**config.mk**
```make
export PLATFORM = ihp-sg13g2
export DESIGN_NAME = hazard_control_unit
export DESIGN_NICKNAME = d
export VERILOG_FILES = /design/src/rtl/hazard_control_unit_pkg.sv /design/src/rtl/hazard_perf_counter.sv /design/src/rtl/hazard_control_unit.sv
export SDC_FILE = /design/constraint.sdc
export NUM_CORES = 1
export LEC_CHECK = 0
export ABC_AREA = 1
export BUFFER_PORTS_ARGS = -buffer_cell sg13g2_buf_2
export CAP_MARGIN = 10
export CORE_AREA = 18 18 81 84
export DETAILED_ROUTE_END_ITERATION = 10
export DIE_AREA = 0 0 99 102
export SETUP_SLACK_MARGIN = 0.02
export SLEW_MARGIN = 0
export SYNTH_ARGS = -nofsm -noshare
export SYNTH_HDL_FRONTEND = slang
export SYNTH_SLANG_ARGS = --single-unit
```
**constraint.sdc**
```tcl
create_clock -name clk_i -period 2.4 [get_ports clk_i]
set_input_delay 0.36 -clock clk_i [delete_from_list [all_inputs] [get_ports clk_i]]
set_output_delay 0.36 -clock clk_i [all_outputs]
set_load 0.01 [all_outputs]
```
**src/rtl/hazard_control_unit_pkg.sv**
```systemverilog
// Shared definitions for the hazard control unit: FSM state encoding, control
// bundle constants and the legal range for the load-use latency.
package hazard_control_unit_pkg;

  typedef enum logic [1:0] {
    ST_IDLE     = 2'd0,
    ST_LD_STALL = 2'd1,
    ST_MEM_WAIT = 2'd2
  } hcu_state_e;

  localparam int LOAD_LAT_MIN = 1;
  localparam int LOAD_LAT_MAX = 7;

  // Wide enough to hold LOAD_LAT_MAX-1 remaining stall cycles.
  localparam int STALL_CNT_W = 3;

  typedef struct packed {
    logic pc_write;
    logic stall;
    logic noop;
    logic flush;
    logic freeze;
  } hcu_ctrl_t;

  localparam hcu_ctrl_t CTRL_RESET  = 5'b00000;
  localparam hcu_ctrl_t CTRL_RUN    = 5'b10000;
  localparam hcu_ctrl_t CTRL_STALL  = 5'b01100;
  localparam hcu_ctrl_t CTRL_FREEZE = 5'b01001;

  function automatic bit load_lat_legal(input int lat);
    return (lat >= LOAD_LAT_MIN) && (lat <= LOAD_LAT_MAX);
  endfunction

endpackage

```
**src/rtl/hazard_perf_counter.sv**
```systemverilog
// Saturating event counter used for hazard statistics.
// Only present when HAZARD_PERF_EN is defined.
`ifdef HAZARD_PERF_EN
module hazard_perf_counter #(
  parameter int W = 32
) (
  input  logic         clk_i,
  input  logic         rst_i,
  input  logic         inc_i,
  output logic [W-1:0] count_o
);

  logic [W-1:0] count_q;
  logic [W-1:0] count_d;

  // Sticks at all-ones once reached.
  always_comb begin
    count_d = count_q;
    if (inc_i && !(&count_q)) begin
      count_d = count_q + W'(1);
    end
  end

  always_ff @(posedge clk_i or posedge rst_i) begin
    if (rst_i) begin
      count_q <= '0;
    end else begin
      count_q <= count_d;
    end
  end

  assign count_o = count_q;

endmodule
`endif

```
**src/rtl/hazard_control_unit.sv**
```systemverilog
// Pipeline hazard controller: load-use stalls, memory-busy freeze, branch flush.
// Defining HAZARD_PERF_EN adds saturating stall/flush cycle counters.
module hazard_control_unit
  import hazard_control_unit_pkg::*;
#(
  parameter int REG_AW   = 5,
  parameter int LOAD_LAT = 1,
  parameter int CNT_W    = 32
) (
  input  logic              clk_i,
  input  logic              rst_i,
  input  logic              MemRead_i,
  input  logic [REG_AW-1:0] EX_Rd_i,
  input  logic [REG_AW-1:0] Rs1_i,
  input  logic [REG_AW-1:0] Rs2_i,
  input  logic              Rs1Used_i,
  input  logic              Rs2Used_i,
  input  logic              Branch_i,
  input  logic              MemBusy_i,
  output logic              PCWrite_o,
  output logic              Stall_o,
  output logic              NoOp_o,
  output logic              Flush_o,
  output logic              Freeze_o
`ifdef HAZARD_PERF_EN
  ,
  output logic [CNT_W-1:0]  StallCnt_o,
  output logic [CNT_W-1:0]  FlushCnt_o
`endif
);

  localparam logic [STALL_CNT_W-1:0] LAT_M1 = STALL_CNT_W'(LOAD_LAT - 1);

  generate
    if (!load_lat_legal(LOAD_LAT)) begin : g_bad_load_lat
      $error("hazard_control_unit: LOAD_LAT must be within 1..7");
    end
    if (CNT_W < 1) begin : g_bad_cnt_w
      $error("hazard_control_unit: CNT_W must be at least 1");
    end
  endgenerate

  hcu_state_e             state_q;
  hcu_state_e             state_d;
  hcu_state_e             eff_state;
  logic [STALL_CNT_W-1:0] cnt_q;
  logic [STALL_CNT_W-1:0] cnt_d;
  logic                   rs1_hit;
  logic                   rs2_hit;
  logic                   hit;
  hcu_ctrl_t              ctrl;

  assign rs1_hit = Rs1Used_i && (Rs1_i == EX_Rd_i);
  assign rs2_hit = Rs2Used_i && (Rs2_i == EX_Rd_i);
  assign hit     = MemRead_i && (EX_Rd_i != '0) && (rs1_hit || rs2_hit);

  // Once memory is ready again, MEM_WAIT behaves as whichever state its saved count implies.
  always_comb begin
    eff_state = state_q;
    if (state_q == ST_MEM_WAIT) begin
      eff_state = (cnt_q != '0) ? ST_LD_STALL : ST_IDLE;
    end
  end

  always_ff @(posedge clk_i or posedge rst_i) begin
    if (rst_i) begin
      state_q <= ST_IDLE;
      cnt_q   <= '0;
    end else begin
      state_q <= state_d;
      cnt_q   <= cnt_d;
    end
  end

  always_comb begin
    state_d = eff_state;
    cnt_d   = cnt_q;
    if (MemBusy_i) begin
      state_d = ST_MEM_WAIT;
    end else begin
      case (eff_state)
        ST_LD_STALL: begin
          if (cnt_q != '0) begin
            cnt_d = cnt_q - STALL_CNT_W'(1);
          end else begin
            state_d = ST_IDLE;
          end
        end
        default: begin
          state_d = ST_IDLE;
          if (hit) begin
            cnt_d   = LAT_M1;
            state_d = (LAT_M1 != '0) ? ST_LD_STALL : ST_IDLE;
          end
        end
      endcase
    end
  end

  // Outputs depend on rst_i directly so they clear without waiting for a clock.
  always_comb begin
    ctrl = CTRL_RUN;
    if (rst_i) begin
      ctrl = CTRL_RESET;
    end else if (MemBusy_i) begin
      ctrl = CTRL_FREEZE;
    end else begin
      case (eff_state)
        ST_LD_STALL: begin
          if (cnt_q != '0) begin
            ctrl = CTRL_STALL;
          end
        end
        default: begin
          if (hit) begin
            ctrl = CTRL_STALL;
          end
        end
      endcase
    end
    ctrl.flush = Branch_i && !ctrl.stall && !ctrl.freeze && !rst_i;
  end

  assign PCWrite_o = ctrl.pc_write;
  assign Stall_o   = ctrl.stall;
  assign NoOp_o    = ctrl.noop;
  assign Flush_o   = ctrl.flush;
  assign Freeze_o  = ctrl.freeze;

`ifdef HAZARD_PERF_EN
  hazard_perf_counter #(
    .W(CNT_W)
  ) u_stall_cnt (
    .clk_i  (clk_i),
    .rst_i  (rst_i),
    .inc_i  (Stall_o),
    .count_o(StallCnt_o)
  );

  hazard_perf_counter #(
    .W(CNT_W)
  ) u_flush_cnt (
    .clk_i  (clk_i),
    .rst_i  (rst_i),
    .inc_i  (Flush_o),
    .count_o(FlushCnt_o)
  );
`endif

endmodule

```
### Word-level counts from Yosys, hierarchy flattened

Cells that the tools add are included.

| storage, ports and cells | value |
|---|---|
| input bits | 22 |
| word-level logic and storage cells | 37 |
| register bits | 5 |

| operators by class | value |
|---|---|
| $add $sub $neg | 1 |
| equality and inequality tests | 5 |
| bitwise logic cells | 1 |
| reductions and logical operators | 15 |
| mux-type cells | 13 |

Operators by type and width:

| cell | count |
|---|---|
| 5-bit 2-to-1 mux | 5 |
| 5-bit == test | 2 |
| 3-bit 2-to-1 mux | 3 |
| 2-bit 2-to-1 mux | 4 |
| 1-bit logical AND | 7 |
| 5-bit nonzero test | 1 |
| 1-bit logical NOT | 3 |
| 3-bit AND reduction | 1 |
| 3-bit nonzero test | 1 |
| 3-bit by 1-bit subtractor with 3-bit output, second input constant | 1 |
| 2-bit by 1-bit == test with 1-bit output, second input constant | 1 |
| 2-bit == test, second input constant | 1 |
| 2-bit != test, second input constant | 1 |
| 2-bit nonzero test | 1 |
| 1-bit logical OR | 1 |
| 1-bit 2-to-1 mux | 1 |
| 1-bit inverter | 1 |

### Longest topological paths before layout

Gate-level depths: netlist (run 1).

| depth | value |
|---|---|
| depth after elaboration | 12 |
| mapped depth | 10 |
| gate-level depth less buffers | 10 |

### Worst setup path before layout (run 1)

No wires, ideal clock.

| timing path | value |
|---|---|
| path kind | input-to-output |
| start point | input port EX_Rd_i[4] |
| end point | output port Stall_o |
| stages | 10 |
| path buffers | 0 |
| path slack | 1.153 ns |
| data arrival time | 0.887 ns |
| cell sequence | inv_1 -> nand2_1 -> nand2_1 -> nor2_1 -> nand3_1 -> nand2_2 -> nand2_2 -> nand2_2 -> nand2_2 -> nand2_1 |

| between the ends | value |
|---|---|
| word-level cells in the longest chain between the ends | 8 |
| elaborated cells on any way between the ends | 12 |
| classes of those cells | 2 x eq/ne; 4 x mux; 6 x reduce/logical |

RTL lines:

| item | line | source |
|---|---|---|
| start: declaration | hazard_control_unit.sv:13 | `input logic [REG_AW-1:0] EX_Rd_i,` |
| 5-bit == test, on equally long branches | hazard_control_unit.sv:53, hazard_control_unit.sv:54 |  |
| 1-bit logical AND, on equally long branches | hazard_control_unit.sv:53, hazard_control_unit.sv:54 |  |
| 1-bit logical OR | hazard_control_unit.sv:55 | `assign hit = MemRead_i && (EX_Rd_i != '0) && (rs1_hit \|\| rs2_hit);` |
| 1-bit logical AND (*) | hazard_control_unit.sv:55 |  |
| 5-bit 2-to-1 mux (*) | hazard_control_unit.sv:115 | `if (hit) begin` |
| 5-bit 2-to-1 mux (*) | hazard_control_unit.sv:108 | `case (eff_state)` |
| 5-bit 2-to-1 mux (*) | hazard_control_unit.sv:105 | `end else if (MemBusy_i) begin` |
| 5-bit 2-to-1 mux (*) | hazard_control_unit.sv:103 | `if (rst_i) begin` |
| end: declaration | hazard_control_unit.sv:21 | `output logic Stall_o,` |

Mark *: on every way between the ends. The rest lies on a longest branch, timed or not.

### Final worst setup path (run 1)

| timing path | value |
|---|---|
| start point | register cnt_q[0] |
| end point | output port Stall_o |

| between the ends | value |
|---|---|
| word-level cells in the longest chain between the ends | 7 |
| elaborated cells on any way between the ends | 8 |
| classes of those cells | 1 x eq/ne; 6 x mux; 1 x reduce/logical |

RTL lines:

| item | line | source |
|---|---|---|
| start: declaration | hazard_control_unit.sv:46 | `logic [STALL_CNT_W-1:0] cnt_q;` |
| start signal: assignment | hazard_control_unit.sv:71 | `cnt_q <= cnt_d;` |
| 3-bit nonzero test (*) | hazard_control_unit.sv:61, hazard_control_unit.sv:110 |  |
| 1-bit 2-to-1 mux | hazard_control_unit.sv:61 | `eff_state = (cnt_q != '0) ? ST_LD_STALL : ST_IDLE;` |
| 2-bit 2-to-1 mux | hazard_control_unit.sv:60 | `if (state_q == ST_MEM_WAIT) begin` |
| 2-bit by 1-bit == test with 1-bit output | hazard_control_unit.sv:108 |  |
| 5-bit 2-to-1 mux (*) | hazard_control_unit.sv:108 |  |
| 5-bit 2-to-1 mux (*) | hazard_control_unit.sv:105 |  |
| 5-bit 2-to-1 mux (*) | hazard_control_unit.sv:103 |  |

Marks and branches as above.

==> run summary, run 1 <==
Slew headroom - 92.5%
Clk Latency, worst-skew pair - 150 ps
DP HPWL - 1.82 mm
Layout Nets - 139
CP most frequent cell - nand2_2
vias - 563
fraction of layout instances using a drive strength above 1 - 33.6%
Sw Share - 20.3%
area of the multi-input gates - 561 µm²
# Taps - 0
CP bufs+invs - 2
Max Slew Vio Count - 0
Core Area - 0.00401 mm²
WL final - 2.08 mm
clock share of power - 24.0%
GRT Total Usage - 3.08%
Finished Core Util - 29.4%
worst slew pin tran - 188 ps
fillers - 284
post-synth cell types - 17
clk_skew - 5.18 ps
Hold EP - state_q[1]
total gr overflow - 0
Worst-path clk slew - 40 ps
port buffer count - 26
crit-path cells - inv_4 -> nand3b_1 -> nand3b_1 -> nand2_2 -> nor2_2 -> nand2_2 -> nand2_2 -> nand2_2 -> nand2_1 -> buf_2
family with the most delay on the worst path - simple AND/OR/NAND/NOR gates
largest net degree at the start of global routing - 8
endpoints failing setup - 0
DRC Markers - 0
RD Place Congestion - 0.538
# diodes - 0
post-synth top area share - 26.9%
max-fanout violation count - 0
Hold Violations, Final - 0
Placement Rows - 17
outcome - finished, final reports clean
# Post-CTS Setup Buffers - 0
TNS Setup - 0 ps
root buf cell - buf_2
Post-Syn Nets - 108
vias in the first global route - 555
main area contributors after synthesis - dfrbpq_1 (27%), nand2_1 (19%), inv_1 (9.6%)
Min Clock Period, post-route - 1480 ps
hold path depth - 1
DR iter-0 viols - 41
Critical Path Start Type - register
crit path max fanout - 5
DIE AREA - 0.0101 mm²
Synth area leader - dfrbpq_1
starting density of the core - 22.7%
Sequential Area - 245 µm²
CP required - 2040 ps
warnings from Yosys - 1
Setup CP Type - reg -> out
Gate power share - 18.9%
ANT nets after route - 0
DR pass1 iterations - 4
first-pass GRT wire length - 3.25 mm
# clock sinks - 5
CTS tree - built
RSZ-0062 raised after global routing - no
Worst R2R End - cnt_q[1]
TritonCTS Buffers - 3
Internal - 0.000158 W
Die Span Y - 102 µm
Final period util - 61.6%
Slowest-stage cell, CP - dfrbpq_1
antenna violations before repair - 0
Netlist Area Pre-Place - 911 µm²
sequential fraction of design power - 57.1%
Leakage - 181 nW
maximum vdd drop - 744 µV
CTS max path bufs - 2
Seq/Total Area, Yosys - 26.9%
pwr dens - 168 mW/mm²
hold wc startpoint - MemBusy_i
Setup crit start - cnt_q[0]
Net Switching - 0.0000401 W
vias per cell - 4.85
slowest cell delay on critical path - 230 ps
r2r startpoint - cnt_q[0]
R2R cell count - 9
routed len/inst - 17.9 µm
Synth Instances - 86
CTS resizes - 0
FMAX - 677 MHz
die width - 99 µm
number of hold buffers added after cts - 0
CP arrival - 1120 ps
post-synthesis register bit count - 5
worst hold-check path type - in -> reg
area grow syn2layout - 29.5%
flop2flop setup slack - 1400 ps
# IOs - 27
mean area per synthesized cell - 10.6 µm²
Maximum Capacitance Violations - 0
kind of end point of the critical path - primary output
H-tree depth - 1
routing by layer:
layer	global-route usage, %	vias up	routed length (µm)
Metal3	5.20	12	1010
Metal4	0	0	47
Metal5	0	-	0
Metal1	-	317	-
Metal2	7.29	234	1020
placed cells by master, fill, tap and decap left out:
master    netlist  layout
buf_2           0      29
nand2_1        24      24
inv_1          16      17
nor2_1          9       9
nand3_1         7       7
nand2_2         6       6
xor2_1          5       5
dfrbpq_1        5       5
nand2b_1        2       2
nor2b_1         2       2
nor3_1          2       2
nand3b_1        2       2
inv_4           1       1
inv_2           1       1
nor2_2          1       1
and2_2          1       1
o21ai_1         1       1
a21oi_1         1       1
cells by family after synthesis:
logic type | synth area share (%)
DFF | 26.9
xor gates and xnor gates | 7.97
and+or+nand+nor | 51.6
buffers and inverters | 11.6
AOI/OAI and AO/OA | 1.99
cell usage after synthesis (all sizes together):
cell    number
and2         1
nand3b       2
nor2        10
nand2       30
nor2b        2
o21ai        1
nor3         2
nand2b       2
dfrbpq       5
xor2         5
a21oi        1
nand3        7
inv         18
worst max path at each step:
stage	depth (start not counted)	end
finish	10	Stall_o
global placement	9	Flush_o
CTS	10	Stall_o
detailed placement	9	Flush_o
global route	10	Stall_o
floorplan	10	Stall_o
cell type report:
type                    count  area share, %
clock buffers               3           2.31
multi-input cells          63           47.5
inverters                  18           8.92
clock inverters             1          0.462
repair buffers             26           20.0
flip-flops and latches      5           20.8
worst reg2reg max path: stages, from the launching register on:
cell and delay (ps):
dfrbpq_1 230, inv_4 40, nand3b_1 140, nand3b_1 90
nand2_2 90, nor2_2 70, nand2_2 80, nand2_2 70
nand2_1 60, nand2_1 40
power groups by stage:
stage	Clock, W	Sequential (W)	Combinational (W)
floorplan	0	0.000114	0.0000177
global placement	0	0.000114	0.0000370
detailed placement	0	0.000114	0.0000375
CTS	0.0000495	0.000113	0.0000376
global route	0.0000547	0.000113	0.0000420
finish	0.0000475	0.000113	0.0000375
through the flow:
stage                     hold WS (ps)  instance area (µm²)  power [W]  setup WS (ps)  cells
after global placement             316                 1150   0.000151            922    112
after floorplan                    285                  911   0.000132           1150     86
after CTS                          310                 1180   0.000200            904    116
final                              315                 1180   0.000198            922    116
after global routing               302                 1180   0.000209            804    116
after detailed placement           316                 1150   0.000152            929    112
registers in the layout, indices dropped and copies added (netlist names):
| signal | flops |
|---|---|
| cnt_q | 3 |
| state_q | 2 |
Power figures use the tool's default switching activity.
==> inputs of run 2 (changes only) <==
clock period = 1.3 ns   (was 2.4 ns; I/O delays follow)
==> run 2 against run 1 <==
  * Flip-flop and latch count did not move
  * Wire length increased by 4.2%
  * Register-to-register slack got worse by 1100 ps
  * Die area unchanged
  * Sequential share of layout area down 1.1 points
  * Sequential power is 85% higher
  * Power rose by 86%
  * Via count is 3.7% higher
  * Clock power increased by 87%
  * Global-route usage rose by 0.24 points
  * Setup slack worse by 850 ps
  * Design area is 7.1% higher
  * Largest power group unchanged
==> run summary, run 2 (synthesized netlist as in run 1, its figures left out) <==
root buf cell - buf_2
RD Place Congestion - 0.539 (+0.33%)
Finished Core Util - 31.5% (+2.1 points)
kind of end point of the critical path - primary output
CP arrival - 1030 ps (-90 ps)
Most Crowded Layer GR - Metal2
# Taps - 0 (unchanged)
antenna violations before repair - 0 (unchanged)
# clock sinks - 5 (unchanged)
commonest non-fill, non-tap cells in the layout - buf_2 (29), nand2_1 (24), inv_1 (17), buf_1 (10), nor2_1 (9)
fillers - 281 (-1.1%)
GRT Total Usage - 3.32% (+0.24 points)
FMAX - 817 MHz
routed len/inst - 17.2 µm (-4.1%)
DR iter-0 viols - 26 (-37%)
Top Registers - cnt_q (3), state_q (2)
vias in the first global route - 579 (+4.3%)
Setup CP Type - reg -> out
WL final - 2.17 mm (+4.2%)
worst slew pin tran - 189 ps (+1.79 ps)
Core Area - 0.00401 mm² (unchanged)
area grow syn2layout - 38.6%
starting density of the core - 22.7% (unchanged)
# diodes - 0 (unchanged)
die width - 99 µm (unchanged)
RSZ-0062 raised after global routing - yes
DIE AREA - 0.0101 mm² (unchanged)
TritonCTS Buffers - 3 (unchanged)
Critical Path Start Type - register
endpoints failing setup - 0 (unchanged)
first-pass GRT wire length - 3.39 mm (+4.4%)
Leakage - 176 nW (-2.5%)
largest net degree at the start of global routing - 8 (unchanged)
fraction of layout instances using a drive strength above 1 - 33.3% (-0.29 points)
CP required - 1110 ps (-930 ps)
GRT Metal4 Usage - 0.141% (+0.14 points)
max-fanout violation count - 0 (unchanged)
Final period util - 94.2%
CTS tree - built
pwr dens - 291 mW/mm² (+73%)
Layout Nets - 149 (+7.2%)
vias per cell - 4.63 (-4.5%)
vias - 584 (+3.7%)
Metal2 usage - 7.90% (+0.61 points)
Clk Latency, worst-skew pair - 150 ps (about the same)
Max Slew Vio Count - 0 (unchanged)
DRC Markers - 0 (unchanged)
port buffer count - 26 (unchanged)
Min Clock Period, post-route - 1220 ps
outcome - finished, final reports clean
Largest Register - cnt_q
CTS max path bufs - 2 (unchanged)
maximum vdd drop - 1200 µV (+62%)
TNS Setup - 0 ps (unchanged)
ANT nets after route - 0 (unchanged)
Die Span Y - 102 µm (unchanged)
crit path max fanout - 5 (unchanged)
DP HPWL - 1.84 mm (+1.3%)
Placement Rows - 17 (unchanged)
H-tree depth - 1 (unchanged)
Hold Violations, Final - 0 (unchanged)
commonest non-fill, non-tap cell in the layout - buf_2
total gr overflow - 0 (unchanged)
Worst-path clk slew - 40 ps (about the same)
grt Metal3 use - 5.46% (+0.26 points)
# IOs - 27 (unchanged)
Slew headroom - 92.4% (about the same)
flop2flop setup slack - 320 ps (-1080 ps)
clk_skew - 6.02 ps (+0.839 ps)
worst hold-check path type - in -> reg
Maximum Capacitance Violations - 0 (unchanged)
max reg flops - 3 (unchanged)
DR pass1 iterations - 4 (unchanged)
WHS - 144 ps (-172 ps)
number of hold buffers added after cts - 0 (unchanged)
[run 2: changes by cell type in the layout (fill, tap and decap cells not counted)]
cell / previous run / this run
dfrbpq_2: 0 / 2
buf_1: 0 / 10
nor3_1: 2 / 1
dfrbpq_1: 5 / 3
nor3_2: 0 / 1
[run 2: path summary, 6_finish.rpt]
path,start,end,cells past startpoint
setup / recovery,cnt_q[0],Stall_o,10
hold / removal,MemBusy_i,state_q[1],1
setup reg to reg,cnt_q[0],cnt_q[2],10
hold reg to reg,cnt_q[2],cnt_q[2],2
max in group asynchronous,rst_i,cnt_q[2],2
min in group asynchronous,rst_i,cnt_q[0],2
[run 2: power by group]
part / internal, W / switching [W]
Clock: 0.0000476 / 0.0000413
Combinational: 0.0000359 / 0.0000338
Sequential: 0.000208 / 0.000000431
[run 2: area by class of cell]
cell class              instances  area, µm²  share of cell area, %
clock inverters                 1       5.44                  0.431
multi-input cells              63        568                   45.0
repair buffers                 36        308                   24.4
inverters                      18        105                   8.33
flip-flops and latches          5        249                   19.7
clock buffers                   3       27.2                   2.16
[run 2: repair_timing]
action                                  4_1_cts  5_1_grt
resized for setup                             1        2
setup buffers                                 2        8
pin swaps                                     1        3
endpoints found under the setup margin        3        4
[run 2: critical path, cell delays in order (launching register included)]
cell and delay (ps):
dfrbpq_2 200, inv_4 30, nand3b_1 90, nand3b_1 70, nand2_2 90, nor2_2 60, nand2_2 70, nand2_2 70
nand2_2 60, nand2_1 40, buf_2 80
[run 2: stage by stage]
step	instances	setup WS, ps	power, W	area (µm²)
finish	126	75.3	0.000367	1260
global route	126	-22.1	0.000391	1260
CTS	118	43.0	0.000369	1200
detailed placement	112	160	0.000279	1150
global placement	112	162	0.000279	1150
floorplan	86	323	0.000243	911
[run 2: layer usage]
| layer | up-vias | routed length, µm |
|---|---|---|
| Metal5 | - | 0 |
| Metal4 | 0 | 69 |
| Metal3 | 6 | 987 |
| Metal2 | 238 | 1110 |
| Metal1 | 340 | - |
